[config.mk]
export PLATFORM = ihp-sg13g2
export DESIGN_NAME = audio_voice_sequencer
export DESIGN_NICKNAME = d
export VERILOG_FILES = /design/src/rtl/audio_voice_sequencer.sv
export SDC_FILE = /design/constraint.sdc
export NUM_CORES = 1
export LEC_CHECK = 0
export BUFFER_PORTS_ARGS = -buffer_cell sg13g2_buf_2
export CAP_MARGIN = 0
export CORE_UTILIZATION = 58
export DETAILED_ROUTE_END_ITERATION = 6
export HOLD_SLACK_MARGIN = 0.05
export PLACE_DENSITY = 0.81
export SYNTH_ARGS = -nofsm -noshare
export SYNTH_HDL_FRONTEND = slang
export SYNTH_SLANG_ARGS = --single-unit
[constraint.sdc]
create_clock -name clk -period 2.25 [get_ports clk]
set_input_delay 0.675 -clock clk [delete_from_list [all_inputs] [get_ports clk]]
set_output_delay 0.675 -clock clk [all_outputs]
set_load 0.02 [all_outputs]
[src/rtl/audio_voice_sequencer.sv]
// rtl/audio_voice_sequencer.sv - per-sample voice scheduler with saturating mixer
//
// Purpose:
//   On every rising edge of sample_clock, requests NUM_VOICES voices one after
//   another from a shared synthesis datapath, sums the returned signed samples
//   and publishes one saturated mix per sample period. Sticky flags report a
//   tick arriving while busy (overrun) and a voice that never answered (timeout).
//
// Optional feature macro: VOICE_MUTE_EN
//   Defined   - adds mute_mask; muted voices are skipped without a request.
//   Undefined - every voice is requested.
//
// Ports:
//   clk, rst            system clock, asynchronous active-high reset
//   sample_clock        sample-rate square wave, synchronous to clk
//   voice_sel           index of the voice being serviced
//   voice_req           one-cycle request for voice_sel
//   voice_sample        signed sample returned by the datapath
//   voice_valid         voice_sample valid (accepted only while waiting)
//   mix_out             saturated mix, held between updates
//   mix_valid           one-cycle pulse when mix_out updates
//   overrun, timeout    sticky error flags
//   err_clr             clears both sticky flags
//   mute_mask           (VOICE_MUTE_EN) per-voice mute, latched at the tick

module audio_voice_sequencer #(
  parameter int NUM_VOICES = 8,
  parameter int VOICE_W    = 3,
  parameter int SAMPLE_W   = 16,
  parameter int TIMEOUT    = 255
) (
  input  logic                  clk,
  input  logic                  rst,
  input  logic                  sample_clock,
  output logic [VOICE_W-1:0]    voice_sel,
  output logic                  voice_req,
  input  logic [SAMPLE_W-1:0]   voice_sample,
  input  logic                  voice_valid,
  output logic [SAMPLE_W-1:0]   mix_out,
  output logic                  mix_valid,
  output logic                  overrun,
  output logic                  timeout,
`ifdef VOICE_MUTE_EN
  input  logic [NUM_VOICES-1:0] mute_mask,
`endif
  input  logic                  err_clr
);

  // Accumulator carries VOICE_W guard bits so summing NUM_VOICES full-scale
  // samples can never wrap before the final clamp.
  localparam int ACC_W = SAMPLE_W + VOICE_W;
  localparam logic [VOICE_W-1:0]      LAST_SEL = VOICE_W'(NUM_VOICES - 1);
  localparam logic [7:0]              CNT_LAST = 8'(TIMEOUT - 1);
  localparam logic signed [ACC_W-1:0] SAT_MAX  = ACC_W'((2 ** (SAMPLE_W - 1)) - 1);
  localparam logic signed [ACC_W-1:0] SAT_MIN  = ~SAT_MAX;

  typedef enum logic [1:0] {S_IDLE, S_ISSUE, S_WAIT, S_DONE} state_t;

  state_t                  r_state, w_state_nxt;
  logic                    r_sc_q;
  logic [VOICE_W-1:0]      r_voice_sel, w_sel_nxt;
  logic signed [ACC_W-1:0] r_acc, w_acc_nxt;
  logic [7:0]              r_cnt, w_cnt_nxt;
  logic [SAMPLE_W-1:0]     r_mix_out;
  logic                    r_mix_valid;
  logic                    r_overrun;
  logic                    r_timeout;

  logic                    w_tick;
  logic                    w_muted;
  logic                    w_advance;
  logic                    w_timeout_set;
  logic                    w_mix_load;
  logic signed [ACC_W-1:0] w_sample_ext;
  logic [SAMPLE_W-1:0]     w_clamped;

  // sc_q resets high so a sample_clock already high at reset release is not a tick.
  assign w_tick       = sample_clock & ~r_sc_q;
  assign w_sample_ext = ACC_W'($signed(voice_sample));

`ifdef VOICE_MUTE_EN
  logic [NUM_VOICES-1:0] r_mute;

  always_ff @(posedge clk or posedge rst) begin
    if (rst) begin
      r_mute <= '0;
    end else if (r_state == S_IDLE && w_tick) begin
      r_mute <= mute_mask;
    end
  end

  assign w_muted = r_mute[r_voice_sel];
`else
  assign w_muted = 1'b0;
`endif

  always_comb begin
    w_clamped = r_acc[SAMPLE_W-1:0];
    if (r_acc > SAT_MAX) begin
      w_clamped = SAT_MAX[SAMPLE_W-1:0];
    end else if (r_acc < SAT_MIN) begin
      w_clamped = SAT_MIN[SAMPLE_W-1:0];
    end
  end

  always_ff @(posedge clk or posedge rst) begin
    if (rst) begin
      r_state <= S_IDLE;
    end else begin
      r_state <= w_state_nxt;
    end
  end

  always_comb begin
    w_state_nxt   = r_state;
    w_sel_nxt     = r_voice_sel;
    w_acc_nxt     = r_acc;
    w_cnt_nxt     = r_cnt;
    w_advance     = 1'b0;
    w_timeout_set = 1'b0;
    w_mix_load    = 1'b0;
    case (r_state)
      S_IDLE: begin
        if (w_tick) begin
          w_acc_nxt   = '0;
          w_sel_nxt   = '0;
          w_state_nxt = S_ISSUE;
        end
      end
      S_ISSUE: begin
        w_cnt_nxt = '0;
        // A muted voice burns this single cycle and contributes nothing.
        if (w_muted) begin
          w_advance = 1'b1;
        end else begin
          w_state_nxt = S_WAIT;
        end
      end
      S_WAIT: begin
        if (voice_valid) begin
          w_acc_nxt = r_acc + w_sample_ext;
          w_advance = 1'b1;
        end else if (r_cnt == CNT_LAST) begin
          w_timeout_set = 1'b1;
          w_advance     = 1'b1;
        end else begin
          w_cnt_nxt = r_cnt + 8'd1;
        end
      end
      S_DONE: begin
        w_mix_load  = 1'b1;
        w_sel_nxt   = '0;
        w_state_nxt = S_IDLE;
      end
      default: w_state_nxt = S_IDLE;
    endcase

    if (w_advance) begin
      if (r_voice_sel == LAST_SEL) begin
        w_state_nxt = S_DONE;
      end else begin
        w_sel_nxt   = r_voice_sel + VOICE_W'(1);
        w_state_nxt = S_ISSUE;
      end
    end
  end

  always_ff @(posedge clk or posedge rst) begin
    if (rst) begin
      r_sc_q      <= 1'b1;
      r_voice_sel <= '0;
      r_acc       <= '0;
      r_cnt       <= '0;
      r_mix_out   <= '0;
      r_mix_valid <= 1'b0;
      r_overrun   <= 1'b0;
      r_timeout   <= 1'b0;
    end else begin
      r_sc_q      <= sample_clock;
      r_voice_sel <= w_sel_nxt;
      r_acc       <= w_acc_nxt;
      r_cnt       <= w_cnt_nxt;
      r_mix_valid <= w_mix_load;
      if (w_mix_load) begin
        r_mix_out <= w_clamped;
      end
      // Setting takes priority over a simultaneous clear.
      if (w_tick && r_state != S_IDLE) begin
        r_overrun <= 1'b1;
      end else if (err_clr) begin
        r_overrun <= 1'b0;
      end
      if (w_timeout_set) begin
        r_timeout <= 1'b1;
      end else if (err_clr) begin
        r_timeout <= 1'b0;
      end
    end
  end

  assign voice_sel = r_voice_sel;
  assign voice_req = (r_state == S_ISSUE) & ~w_muted;
  assign mix_out   = r_mix_out;
  assign mix_valid = r_mix_valid;
  assign overrun   = r_overrun;
  assign timeout   = r_timeout;

endmodule

[ihp-sg13g2_excerpts/config.mk]
# Some lines of ihp-sg13g2/config.mk
# The design's config.mk overrides what is set with ?=.
export DONT_USE_CELLS += \
sg13g2_lgcp_1 \
sg13g2_sighold \
sg13g2_slgcp_1 \
sg13g2_dfrbp_2
export IO_PLACER_V ?= Metal2
export IO_PLACER_H ?= Metal3
export MIN_ROUTING_LAYER    ?= Metal2
export MAX_ROUTING_LAYER    ?= Metal5
[ihp-sg13g2_excerpts/tech.lef]
# Some lines of ihp-sg13g2/lef/sg13g2_tech.lef
LAYER Metal2
  TYPE ROUTING ;
  DIRECTION VERTICAL ;
  PITCH 0.48 ;
  WIDTH 0.20 ;
END Metal2
LAYER Metal3
  TYPE ROUTING ;
  DIRECTION HORIZONTAL ;
  PITCH 0.42 ;
  WIDTH 0.20 ;
END Metal3
LAYER Metal4
  TYPE ROUTING ;
  DIRECTION VERTICAL ;
  PITCH 0.48 ;
  WIDTH 0.20 ;
END Metal4
LAYER Metal5
  TYPE ROUTING ;
  DIRECTION HORIZONTAL ;
  PITCH 0.42 ;
  WIDTH 0.20 ;
END Metal5
# Some lines of ihp-sg13g2/lef/sg13g2_stdcell.lef
SITE CoreSite
  CLASS CORE ;
  SIZE 0.48 BY 3.78 ;
END CoreSite
[ihp-sg13g2_excerpts/setRC.tcl]
# Some lines of ihp-sg13g2/setRC.tcl
# Resistance in kohm and capacitance in pF, per um of wire. Final timing uses extracted values instead.
set_layer_rc -layer Metal2 -resistance 2.53519E-03 -capacitance 1.69121E-04
set_layer_rc -layer Metal3 -resistance 1.54329E-03 -capacitance 1.82832E-04
set_layer_rc -layer Metal4 -resistance 6.31424E-04 -capacitance 1.66454E-04
set_layer_rc -layer Metal5 -resistance 6.84051E-04 -capacitance 8.57431E-05
set_wire_rc -signal -resistance 2.07259E-03 -capacitance 1.73072E-04
set_wire_rc -clock -resistance 2.48603E-03 -capacitance 1.44812E-04
[ihp-sg13g2_excerpts/cells.lib]
/* Excerpt of the cell library that the flow read, with its values unchanged. It holds, for a
   selection of cell families, the type with the most total area after synthesis of run 1. Some
   cells of the worst setup path after layout of run 1 are included. Delay tables are given for some
   arcs of that path. Further tables are examples, with their first few index points only. Other
   cells, attributes and tables are omitted. */
/* ihp-sg13g2/lib/sg13g2_stdcell_typ_1p20V_25C.lib */
library (sg13g2_stdcell_typ_1p20V_25C) {
  delay_model : table_lookup;
  capacitive_load_unit (1,pf);
  leakage_power_unit : "1pW";
  time_unit : "1ns";
  voltage_unit : "1V";
  input_threshold_pct_fall : 50;
  input_threshold_pct_rise : 50;
  nom_temperature : 25;
  nom_voltage : 1.2;
  output_threshold_pct_fall : 50;
  output_threshold_pct_rise : 50;
  slew_lower_threshold_pct_fall : 20;
  slew_lower_threshold_pct_rise : 20;
  slew_upper_threshold_pct_fall : 80;
  slew_upper_threshold_pct_rise : 80;
  operating_conditions (sg13g2_stdcell_typ_1p20V_25C) {
    process : 1;
    temperature : 25;
    voltage : 1.2;
  }
  lu_table_template (TIMING_DELAY_7x7ds1) {
    variable_1 : input_net_transition;
    variable_2 : total_output_net_capacitance;
  }
  power_lut_template (passive_POWER_7x1ds1) {
    variable_1 : input_transition_time;
  }
  cell (sg13g2_and2_2) {
    area : 10.8864;
    pin (X) {
      direction : "output";
      function : "(A*B)";
      max_capacitance : 0.6;
      timing () {
        related_pin : "B";
        timing_sense : positive_unate;
        timing_type : combinational;
        cell_fall (TIMING_DELAY_7x7ds1) {
          index_1 ("0.0186, 0.0966, 0.174, 0.3294, 0.6408, 1.263, 2.5074");
          index_2 ("0.001, 0.0468, 0.078, 0.1296, 0.216, 0.36, 0.6");
          values ( \
            "0.074497, 0.139171, 0.174708, 0.232381, 0.328443, 0.488032, 0.753832", \
            "0.114146, 0.179688, 0.215261, 0.273043, 0.369015, 0.528655, 0.794549", \
            "0.142229, 0.209803, 0.245501, 0.303353, 0.399345, 0.559058, 0.824932", \
            "0.18397, 0.255724, 0.29167, 0.349391, 0.445371, 0.605014, 0.870596", \
            "0.242549, 0.323511, 0.359714, 0.41697, 0.512888, 0.672195, 0.937362", \
            "0.315957, 0.410957, 0.44954, 0.508176, 0.602222, 0.761617, 1.02617", \
            "0.411332, 0.526276, 0.568827, 0.629233, 0.725502, 0.883789, 1.14748" \
          );
        }
      }
    }
    pin (A) {
      direction : "input";
      capacitance : 0.00253864;
    }
    pin (B) {
      direction : "input";
      capacitance : 0.00255322;
    }
  }
  cell (sg13g2_dfrbpq_1) {
    area : 48.9888;
    cell_leakage_power : 510.516;
    pin (Q) {
      direction : "output";
      function : "IQ";
      max_capacitance : 0.3;
    }
    pin (CLK) {
      direction : "input";
      capacitance : 0.00276968;
      internal_power () {
        rise_power (passive_POWER_7x1ds1) {
          index_1 ("0.0186, 0.0966");
          values ( \
            "0.0110468, 0.0106605" \
          );
        }
      }
    }
    pin (D) {
      direction : "input";
      capacitance : 0.00141962;
    }
    pin (RESET_B) {
      direction : "input";
      capacitance : 0.00508666;
    }
    ff (IQ,IQN) {
      clear : "RESET_B'";
      clocked_on : "CLK";
      next_state : "D";
    }
  }
  cell (sg13g2_nand2_1) {
    area : 7.2576;
    cell_leakage_power : 81.2456;
    pin (Y) {
      direction : "output";
      function : "!(A*B)";
      max_capacitance : 0.3;
    }
    pin (A) {
      direction : "input";
      capacitance : 0.00288593;
    }
    pin (B) {
      direction : "input";
      capacitance : 0.00297812;
    }
  }
  cell (sg13g2_o21ai_1) {
    area : 9.072;
    cell_leakage_power : 126.64;
    pin (Y) {
      direction : "output";
      function : "!((A1+A2)*B1)";
      max_capacitance : 0.3;
    }
    pin (A1) {
      direction : "input";
      capacitance : 0.00337155;
    }
    pin (A2) {
      direction : "input";
      capacitance : 0.0033406;
    }
    pin (B1) {
      direction : "input";
      capacitance : 0.00320963;
    }
  }
  cell (sg13g2_or3_1) {
    area : 12.7008;
    pin (X) {
      direction : "output";
      function : "(A+B+C)";
      max_capacitance : 0.3;
      timing () {
        related_pin : "C";
        timing_sense : positive_unate;
        timing_type : combinational;
        cell_fall (TIMING_DELAY_7x7ds1) {
          index_1 ("0.0186, 0.0966, 0.174, 0.3294, 0.6408, 1.263, 2.5074");
          index_2 ("0.001, 0.0234, 0.039, 0.0648, 0.108, 0.18, 0.3");
          values ( \
            "0.11264, 0.18736, 0.225768, 0.284654, 0.381402, 0.541525, 0.807811", \
            "0.141305, 0.216676, 0.254781, 0.314059, 0.410709, 0.570823, 0.837259", \
            "0.164365, 0.241043, 0.27962, 0.339115, 0.436031, 0.596188, 0.862563", \
            "0.199386, 0.278259, 0.316905, 0.37684, 0.474305, 0.634851, 0.901166", \
            "0.247848, 0.333104, 0.372336, 0.432446, 0.529649, 0.690653, 0.957826", \
            "0.310212, 0.407046, 0.448191, 0.509213, 0.606431, 0.766258, 1.0334", \
            "0.393843, 0.510343, 0.555991, 0.619816, 0.718433, 0.879112, 1.14576" \
          );
        }
      }
    }
    pin (A) {
      direction : "input";
      capacitance : 0.00259423;
    }
    pin (B) {
      direction : "input";
      capacitance : 0.00252763;
    }
    pin (C) {
      direction : "input";
      capacitance : 0.00240308;
    }
  }
}
* Word level (Yosys, flattened, before mapping)
Index checks and enable logic that the tools add are counted.
** Word-level totals
- Logic and storage cells :: 62
- Input bits :: 21
- Output and inout port bits :: 23
- Flip-flop bits (word level) :: 52
** Cells by class
- Bitwise logic cells :: 2
- Reduce and logical (&&, ||, !) cells :: 11
- Add/sub/neg operators :: 3
- Magnitude comparators :: 2
- Equal/unequal tests :: 10
- Mux-type cells :: 25
** Operators by type and width (number)
- $mux W19 :: 2
- $pmux W19 S2 :: 1
- $mux W16 :: 2
- $add A19 B16 Y19 :: 1
- $gt A19 B16 Y1 const B :: 1
- $lt A19 B16 Y1 const B :: 1
- $mux W8 :: 2
- $pmux W8 S2 :: 1
- $reduce_bool A2 Y1 :: 5
- $mux W1 :: 9
- $mux W3 :: 3
- $add A8 B1 Y8 const B :: 1
- $eq A8 B8 Y1 const B :: 1
- $ne A2 B2 Y1 const B :: 4
- $mux W2 :: 3
- $pmux W2 S3 :: 1
- $pmux W3 S2 :: 1
- $reduce_and A3 Y1 :: 2
- $eq A2 B2 Y1 const B :: 2
- $reduce_bool A4 Y1 :: 1
- $add A3 B1 Y3 const B :: 1
- $eq A3 B3 Y1 const B :: 1
- $ne A3 B3 Y1 const B :: 1
- $eq A2 B1 Y1 const B :: 1
- 5 further kinds :: 5

* Depth between registers and ports, before layout
Gate-level depths: netlist of run 1.
- Depth in word-level cells :: 6
- Gate-level depth with buffers :: 11
- Mapped depth without buffers :: 10

* Worst setup path before layout of run 1
Ideal clock, no wire load.
- Path type :: input-to-reg
- From :: input voice_sample[0]
- To :: register r_acc[18]
- Path buffers :: 0
- Data required time :: 2.135 ns
- Data arrival time :: 1.920 ns
- Cell stages on the path :: 10
- Path slack :: 0.214 ns
- Library setup time :: 0.115 ns
- Cell sequence :: and2_2 a221oi_1 o21ai_1 a21oi_2 o21ai_1 a21oi_1 o21ai_1 nand2b_1 and4_1 or3_1
** On the way
- Word-level cells in the longest chain between the ends :: 3
** RTL lines
- start: declaration :: RTL line 37 : input logic [SAMPLE_W-1:0] voice_sample,
- $add A19 B16 Y19 :: RTL line 141 : w_acc_nxt = r_acc + w_sample_ext;
- $mux W19 :: RTL line 140 : if (voice_valid) begin
- $pmux W19 S2 :: RTL line 122 : case (r_state)
- end signal: assignment :: RTL line 181 : r_acc <= w_acc_nxt;
- end: declaration :: RTL line 62 : logic signed [ACC_W-1:0] r_acc, w_acc_nxt;
Every way passes these cells. The select of a mux whose other input is x is not followed.
A chain may end at the register's enable or synchronous reset.

* Final worst setup path of run 1
- From :: input voice_sample[0]
- To :: register r_acc[8]
Same word-level chain as after synthesis.

* Use of the excerpt's cells after synthesis of run 1
** Instances and area
- dfrbpq_1 :: number 52, total area 2547.4 um^2
- o21ai_1 :: number 59, total area 535.2 um^2
- nand2_1 :: number 48, total area 348.4 um^2
- or3_1 :: number 8, total area 101.6 um^2
- and2_2 :: number 1, total area 10.9 um^2
- types not in the excerpt (25) :: number 226, total area 2193.5 um^2
- all cells :: number 394, total area 5737.1 um^2

* Slew, load and delay along the final worst setup path of run 1
With extracted wires. A load is pins plus wire; the timer also models wire resistance, so a delay can differ from the table's value at that load.
** Start of the path
- Path type :: input-to-reg
- Arrival at the input port :: 0.6750 ns
** Arc by arc
- buf_2 :: timing arc A->X, edge in and out fall->fall, input wire delay 0.0001 ns, slew at the input 0.0001 ns, fanout 3, load capacitance 0.0123 pF, cell delay 0.0675 ns
- and2_2 :: timing arc B->X, edge in and out fall->fall, input wire delay 0.0000 ns, slew at the input 0.0304 ns, fanout 3, load capacitance 0.0159 pF, cell delay 0.1016 ns
- a221oi_1 :: timing arc B2->Y, edge in and out fall->rise, input wire delay 0.0002 ns, slew at the input 0.0390 ns, fanout 3, load capacitance 0.0132 pF, cell delay 0.2239 ns
- o21ai_1 :: timing arc A1->Y, edge in and out rise->fall, input wire delay 0.0001 ns, slew at the input 0.2238 ns, fanout 3, load capacitance 0.0143 pF, cell delay 0.1708 ns
- a221oi_1 :: timing arc B2->Y, edge in and out fall->rise, input wire delay 0.0001 ns, slew at the input 0.1208 ns, fanout 2, load capacitance 0.0094 pF, cell delay 0.2193 ns
- nor3_1 :: timing arc B->Y, edge in and out rise->fall, input wire delay 0.0001 ns, slew at the input 0.1838 ns, fanout 2, load capacitance 0.0070 pF, cell delay 0.0965 ns
- or3_1 :: timing arc C->X, edge in and out fall->fall, input wire delay 0.0000 ns, slew at the input 0.0687 ns, fanout 2, load capacitance 0.0071 pF, cell delay 0.1514 ns
- and2_1 :: timing arc B->X, edge in and out fall->fall, input wire delay 0.0000 ns, slew at the input 0.0451 ns, fanout 2, load capacitance 0.0096 pF, cell delay 0.0954 ns
- xor2_1 :: timing arc B->X, edge in and out fall->fall, input wire delay 0.0000 ns, slew at the input 0.0396 ns, fanout 2, load capacitance 0.0076 pF, cell delay 0.1075 ns
- o21ai_1 :: timing arc A2->Y, edge in and out fall->rise, input wire delay 0.0001 ns, slew at the input 0.0668 ns, fanout 1, load capacitance 0.0044 pF, cell delay 0.1014 ns
- a21o_1 :: timing arc A2->X, edge in and out rise->rise, input wire delay 0.0000 ns, slew at the input 0.0845 ns, fanout 1, load capacitance 0.0034 pF, cell delay 0.1204 ns
** End of the path
- Data arrival time :: 2.1316 ns
- Data required time :: 2.3634 ns
- Path slack :: 0.2318 ns

==> results of run 1 <==
## synth_stat cells
cell type,number,area (um2)
and2_2,1,10.9
nor3_1,7,63.5
nand3_1,14,127
or4_1,1,14.5
or2_1,8,72.6
nor2_1,42,305
xnor2_1,10,145
buf_4,1,14.5
buf_1,12,87.1
and4_1,2,29.0
a21oi_2,3,43.5
dfrbpq_1,52,2550
a221oi_1,5,72.6
or3_1,8,102
nand3b_1,6,76.2
a22oi_1,2,21.7
a21oi_1,29,263
mux2_1,6,109
xor2_1,6,87.1
o21ai_1,59,535
nand2b_1,11,99.8
and3_1,3,38.1
a21o_1,8,102
buf_8,1,23.6
nor4_1,2,21.8
inv_1,20,109
nand4_1,13,142
and2_1,11,99.8
nand2_1,48,348
nor2b_1,3,27.2
## registers in the layout, summed over array words and instances, names as in the netlist
name / flops
r_acc: 19
mix_out: 16
r_cnt: 8
voice_sel: 3
r_state: 2
mix_valid: 1
overrun: 1
r_sc_q: 1
timeout: 1
## cells by family after synthesis
logic type             after synthesis  share of synthesized area (%)
AND/OR/NAND/NOR                    180                           27.5
AO/OA/AOI/OAI                      106                           18.1
XOR/XNOR                            16                           4.05
flip-flops                          52                           44.4
multiplexers                         6                           1.90
buffers and inverters               34                           4.08
## metrics by stage
step	hold WS (ns)	utilization [%]	std cells
after floorplan	0.283	-	394
after global placement	0.275	66.5	452
after detailed placement	0.277	66.5	452
after CTS	0.290	68.1	465
after global routing	0.304	68.1	465
final	0.285	68.1	465
## power by group through the flow
stage / Clock (mW) / Sequential, mW / Combinational (mW)
after detailed placement: 0 / 1.94 / 1.18
after global placement: 0 / 1.93 / 1.14
final: 0.348 / 1.92 / 1.18
after CTS: 0.356 / 1.92 / 1.19
after global routing: 0.390 / 1.97 / 1.32
after floorplan: 0 / 1.95 / 0.801
## worst paths after layout
kind,from,end,slack (ns),cells past startpoint
max,voice_sample[0],r_acc[8]$_DFFE_PP0P_,0.23,11
min,mix_out[14]$_DFFE_PP0P_,mix_out[14]$_DFFE_PP0P_,0.29,2
max reg2reg,r_acc[8]$_DFFE_PP0P_,r_acc[18]$_DFFE_PP0P_,0.50,9
min reg2reg,mix_out[14]$_DFFE_PP0P_,mix_out[14]$_DFFE_PP0P_,0.29,2
max in group asynchronous,rst,mix_out[12]$_DFFE_PP0P_,1.05,4
min in group asynchronous,rst,mix_out[0]$_DFFE_PP0P_,0.69,2
## worst max-delay path: stages
cell	delay [ns]
buf_2	0.07
and2_2	0.10
a221oi_1	0.22
o21ai_1	0.17
a221oi_1	0.22
nor3_1	0.10
or3_1	0.15
and2_1	0.10
xor2_1	0.11
o21ai_1	0.10
a21o_1	0.12
## per-layer routing
layer   vias to the layer above  global-route usage, %
Metal2                     1262                   18.4
Metal4                        2                 0.0782
Metal3                       55                   13.6
Metal1                     1549                      -
Metal5                        -                      0
## final cells by class
class / instances / area share (%)
multi-input cells: 308 / 46.4
clock inverters: 4 / 0.342
inverters: 20 / 1.71
repair buffers: 72 / 9.46
clock buffers: 9 / 2.05
flip-flops and latches: 52 / 40.0
## cells in the final DEF (no fill, tap or decap), types with 5 or more instances in the layout
cell,instances
nand3b_1,6
o21ai_1,59
xor2_1,6
buf_4,9
inv_1,24
dfrbpq_1,52
and2_1,11
or3_1,8
a221oi_1,5
buf_1,28
a21o_1,8
xnor2_1,10
nor3_1,7
buf_2,44
nand2_1,48
nor2_1,42
nand3_1,14
or2_1,8
nand4_1,13
a21oi_1,29
mux2_1,6
nand2b_1,11
==> flow_summary_export.csv, run 1 <==
group,metric,value,unit
status,status,"completed",
logic_synthesis,syn-instance-count,394,
cts,cts_hold_buffers,0,
floorplanning,die_h,134,um
setup_path,cp_max_fo,3,
cts,cts_buffers,9,
setup_path,worstSetupStartpointType,"input pin",
placed_design,dpl_worst_slack,0.00827,ns
power_and_ir_drop,p_switching,1.11,mW
routing,first_pass_iters,4,
sta,worst_pin_slew,0.260,ns
floorplanning,io_pins,44,
routing,metal4_length,265,um
power_and_ir_drop,intPower,2.34,mW
grt,grt_overflow,0,
routing,num_vias,2868,
finish,diodes,0,
setup_path,setup.worst_path.class,"in -> reg",
sta,slew_headroom,89.6,%
finish,stdcell_area,6370,um2
cts,cts_tree,"done",
job,drv_cap,0,
grt,grt_pass1_vias,2890,
routing,drt_iter0_drc,190,
power_and_ir_drop,vdd_ir_drop_max,5.64,mV
logic_synthesis,ys_ff_latch,52,
power_and_ir_drop,seqPwrFrac,55.7,%
floorplanning,fp.dieW,134,um
cts,cts_setup_buffers,0,
sta,period_needed,2.02,ns
placed_design,portBuffers,43,
sta,fmax,0.495,GHz
sta,fin_setup_tns,0,ns
placed_design,hpwl,8.15,mm
setup_path,arrival,2.13,ns
grt,grt_max_degree,9,
routing,ant_nets,0,
routing,top_layer,"Metal5",
power_and_ir_drop,power_density,543,nW/um2
finish,nFillCells,493,
floorplanning,die-area,18100,um2
cts,cts-resized-gates,0,
cts,insertion_delay,0.23,ns
grt,grt_use_total,7.90,%
sta,clock_skew,0.00510,ns
finish,syn_to_final_growth,11.0,%
sta,fin_crit_sh,89.7,%
routing,wl_per_cell,21.7,um
floorplanning,core_area,9340,um2
cts,cts_buffer_depth,2,
power_and_ir_drop,power_frac_comb,34.3,%
floorplanning,rows,25,
hold_path,holdCritPathClass,"reg -> reg",
placed_design,place.gp.congestion,0.474,
routing,wl_metal3,4.85,mm
routing,drt_wl_total,10.1,mm
routing,metal2Wirelength,4.95,mm
logic_synthesis,yosysSeqAreaShare,44.4,%
logic_synthesis,synth_nets,415,
finish,drive_gt1_share,12.3,%
logic_synthesis,synth_cell_types,30,
setup_path,crit_required,2.36,ns
power_and_ir_drop,p_leak,212,nW
placed_design,placed_cell_area,6210,um2
logic_synthesis,netlist_area,5740,um2
cts,cts_max_level,3,
routing,drc,0,
floorplanning,start_util,61.4,%
sta,rsz0062_at_grt,"false",
sta,final_hold_viol_count,0,
setup_path,worstSetupEndpointType,"flip-flop",
cts,cts.sinks,52,
finish,nNetsFinal,484,
grt,antenna_found_initial,0,
finish,multi_input_area,2960,um2
logic_synthesis,yosys_warnings,1,
power_and_ir_drop,switching_share,32.2,%
sta,timing.final.ws_setup,0.232,ns
power_and_ir_drop,power.total,3.46,mW
cts,cts_root_buf,"buf_4",
floorplanning,taps,0,
finish,seqCellArea,2550,um2
logic_synthesis,syn_area_per_cell,14.6,um2
power_and_ir_drop,pwr-share-clk,10.1,%
cts,cts.clk_slew.worst_paths,0.05,ns
sta,maxSlewViolCount,0,
sta,setup-violations-final,0,
sta,fanout_violations,0,
grt,grt_pass1_wl,16.6,mm
routing,post_drt_via_cell_ratio,6.17,
Power figures use the tool's default switching activity.
==> inputs of run 2 (changes only) <==
Settings changed: RECOVER_POWER set to 25.
==> run 2 against run 1 <==
Worst hold slack about the same. Critical endpoint unchanged. Cell count unchanged. Wire length increased by 0.26%. Largest power group unchanged. Maximum frequency about the same.
==> flow_summary_export.csv, run 2 (same netlist as run 1, synthesis figures left out) <==
group,metric,value,unit
status,status,"completed",
routing,wl_metal3,4.88,mm
sta,slew_headroom,89.6,%
cts,cts_hold_buffers,0,
grt,grt_overflow,0,
floorplanning,core_area,9340,um2
placed_design,place.gp.congestion,0.474,
routing,drt_wl_total,10.1,mm
finish,final_cell_mix,"o21ai_1 (59), dfrbpq_1 (52), nand2_1 (48)",
sta,maxSlewViolCount,0,
grt,grt_use_total,7.90,%
sta,clock_skew,0.00493,ns
finish,diodes,0,
finish,regMostFlops,"r_acc",
cts,cts.sinks,52,
floorplanning,start_util,61.4,%
grt,antenna_found_initial,0,
floorplanning,fp.dieW,134,um
sta,fin_setup_tns,0,ns
sta,fin_crit_sh,89.7,%
placed_design,dpl_worst_slack,0.00827,ns
finish,multi_input_area,2960,um2
routing,drc,0,
floorplanning,die-area,18100,um2
power_and_ir_drop,vdd_ir_drop_max,5.63,mV
floorplanning,die_h,134,um
finish,nFillCells,493,
sta,fmax,0.495,GHz
placed_design,hpwl,8.15,mm
sta,rsz0062_at_grt,"false",
sta,period_needed,2.02,ns
routing,first_pass_iters,4,
finish,drive_gt1_share,11.8,%
setup_path,worstSetupStartpointType,"input pin",
setup_path,crit_required,2.36,ns
setup_path,r2r_cells,9,
setup_path,arrival,2.13,ns
routing,post_drt_via_cell_ratio,6.17,
setup_path,r2r-end,"r_acc[18]$_DFFE_PP0P_",
routing,drt_iter0_drc,199,
cts,cts-resized-gates,0,
hold_path,min_to,"mix_out[14]$_DFFE_PP0P_",
grt,grt_pass1_vias,2890,
grt,grt_max_degree,9,
floorplanning,rows,25,
hold_path,min-delay-start,"mix_out[14]$_DFFE_PP0P_",
sta,final_hold_viol_count,0,
placed_design,portBuffers,43,
sta,timing.final.ws_setup,0.232,ns
grt,grt_pass1_wl,16.6,mm
floorplanning,io_pins,44,
routing,top_layer,"Metal4",
setup_path,cp_max_fo,3,
cts,cts_buffers,9,
cts,cts_max_level,3,
sta,setup-violations-final,0,
setup_path,worstSetupEndpointType,"flip-flop",
finish,largest_reg_flops,19,
cts,cts_buffer_depth,2,
routing,metal4_length,289,um
sta,fanout_violations,0,
finish,nNetsFinal,484,
finish,syn_to_final_growth,10.9,%
power_and_ir_drop,power.total,3.46,mW
finish,final_common_cell,"o21ai_1",
routing,num_vias,2868,
routing,metal2Wirelength,4.93,mm
setup_path,r2r_slack,0.49,ns
cts,cts_setup_buffers,0,
hold_path,holdCritPathClass,"reg -> reg",
routing,wl_per_cell,21.7,um
cts,insertion_delay,0.23,ns
finish,seqCellArea,2550,um2
floorplanning,taps,0,
sta,worst_pin_slew,0.261,ns
hold_path,min_path_cells,2,
power_and_ir_drop,p_leak,212,nW
cts,cts_root_buf,"buf_4",
job,drv_cap,0,
power_and_ir_drop,power_density,543,nW/um2
cts,cts_tree,"done",
setup_path,setup.worst_path.class,"in -> reg",
setup_path,r2r-start,"r_acc[8]$_DFFE_PP0P_",
routing,ant_nets,0,
cts,cts.clk_slew.worst_paths,0.05,ns
[run 2: through the flow]
stage          hold slack (ns)  cell area [um2]  std cells  util, %
2_1_floorplan            0.283             5740        394        -
3_3_place_gp             0.275             6210        452     66.5
3_5_place_dp             0.277             6210        452     66.5
4_1_cts                  0.290             6370        465     68.1
5_1_grt                  0.304             6360        465     68.1
6_report                 0.285             6360        465     68.1
[run 2: routing by layer]
| layer | GRT usage [%] | up-vias |
|---|---|---|
| Metal5 | 0 | - |
| Metal4 | 0.0782 | 0 |
| Metal3 | 13.6 | 57 |
| Metal2 | 18.4 | 1264 |
| Metal1 | - | 1547 |
[run 2: area by class of cell]
class,instances,share of cell area (%)
clock inverters,4,0.342
repair buffers,72,9.41
flip-flops and latches,52,40.0
multi-input cells,308,46.5
inverters,20,1.71
clock buffers,9,2.05
[run 2: worst max-delay path, cell delays in order]
cell      delay, ns
buf_2          0.07
and2_2         0.10
a221oi_1       0.22
o21ai_1        0.17
a221oi_1       0.22
nor3_1         0.09
or3_1          0.15
and2_1         0.10
xor2_1         0.11
o21ai_1        0.10
a21o_1         0.12
[run 2: worst max path at each step]
stage,slack [ns],to,from,cells past startpoint
2_1_floorplan,0.21,r_acc[18]$_DFFE_PP0P_,voice_sample[0],10
3_3_place_gp,0.04,r_acc[9]$_DFFE_PP0P_,voice_sample[0],11
3_5_place_dp,0.008,r_acc[8]$_DFFE_PP0P_,voice_sample[0],11
4_1_cts,0.24,r_acc[8]$_DFFE_PP0P_,voice_sample[0],11
5_1_grt,0.10,r_acc[9]$_DFFE_PP0P_,voice_sample[0],11
6_report,0.23,r_acc[8]$_DFFE_PP0P_,voice_sample[0],11
[run 2: where the power goes]
part	internal [mW]	switching (mW)	total [mW]
registers	1.71	0.214	1.92
logic	0.480	0.705	1.18
clock network	0.153	0.195	0.348
total	2.34	1.11	3.46
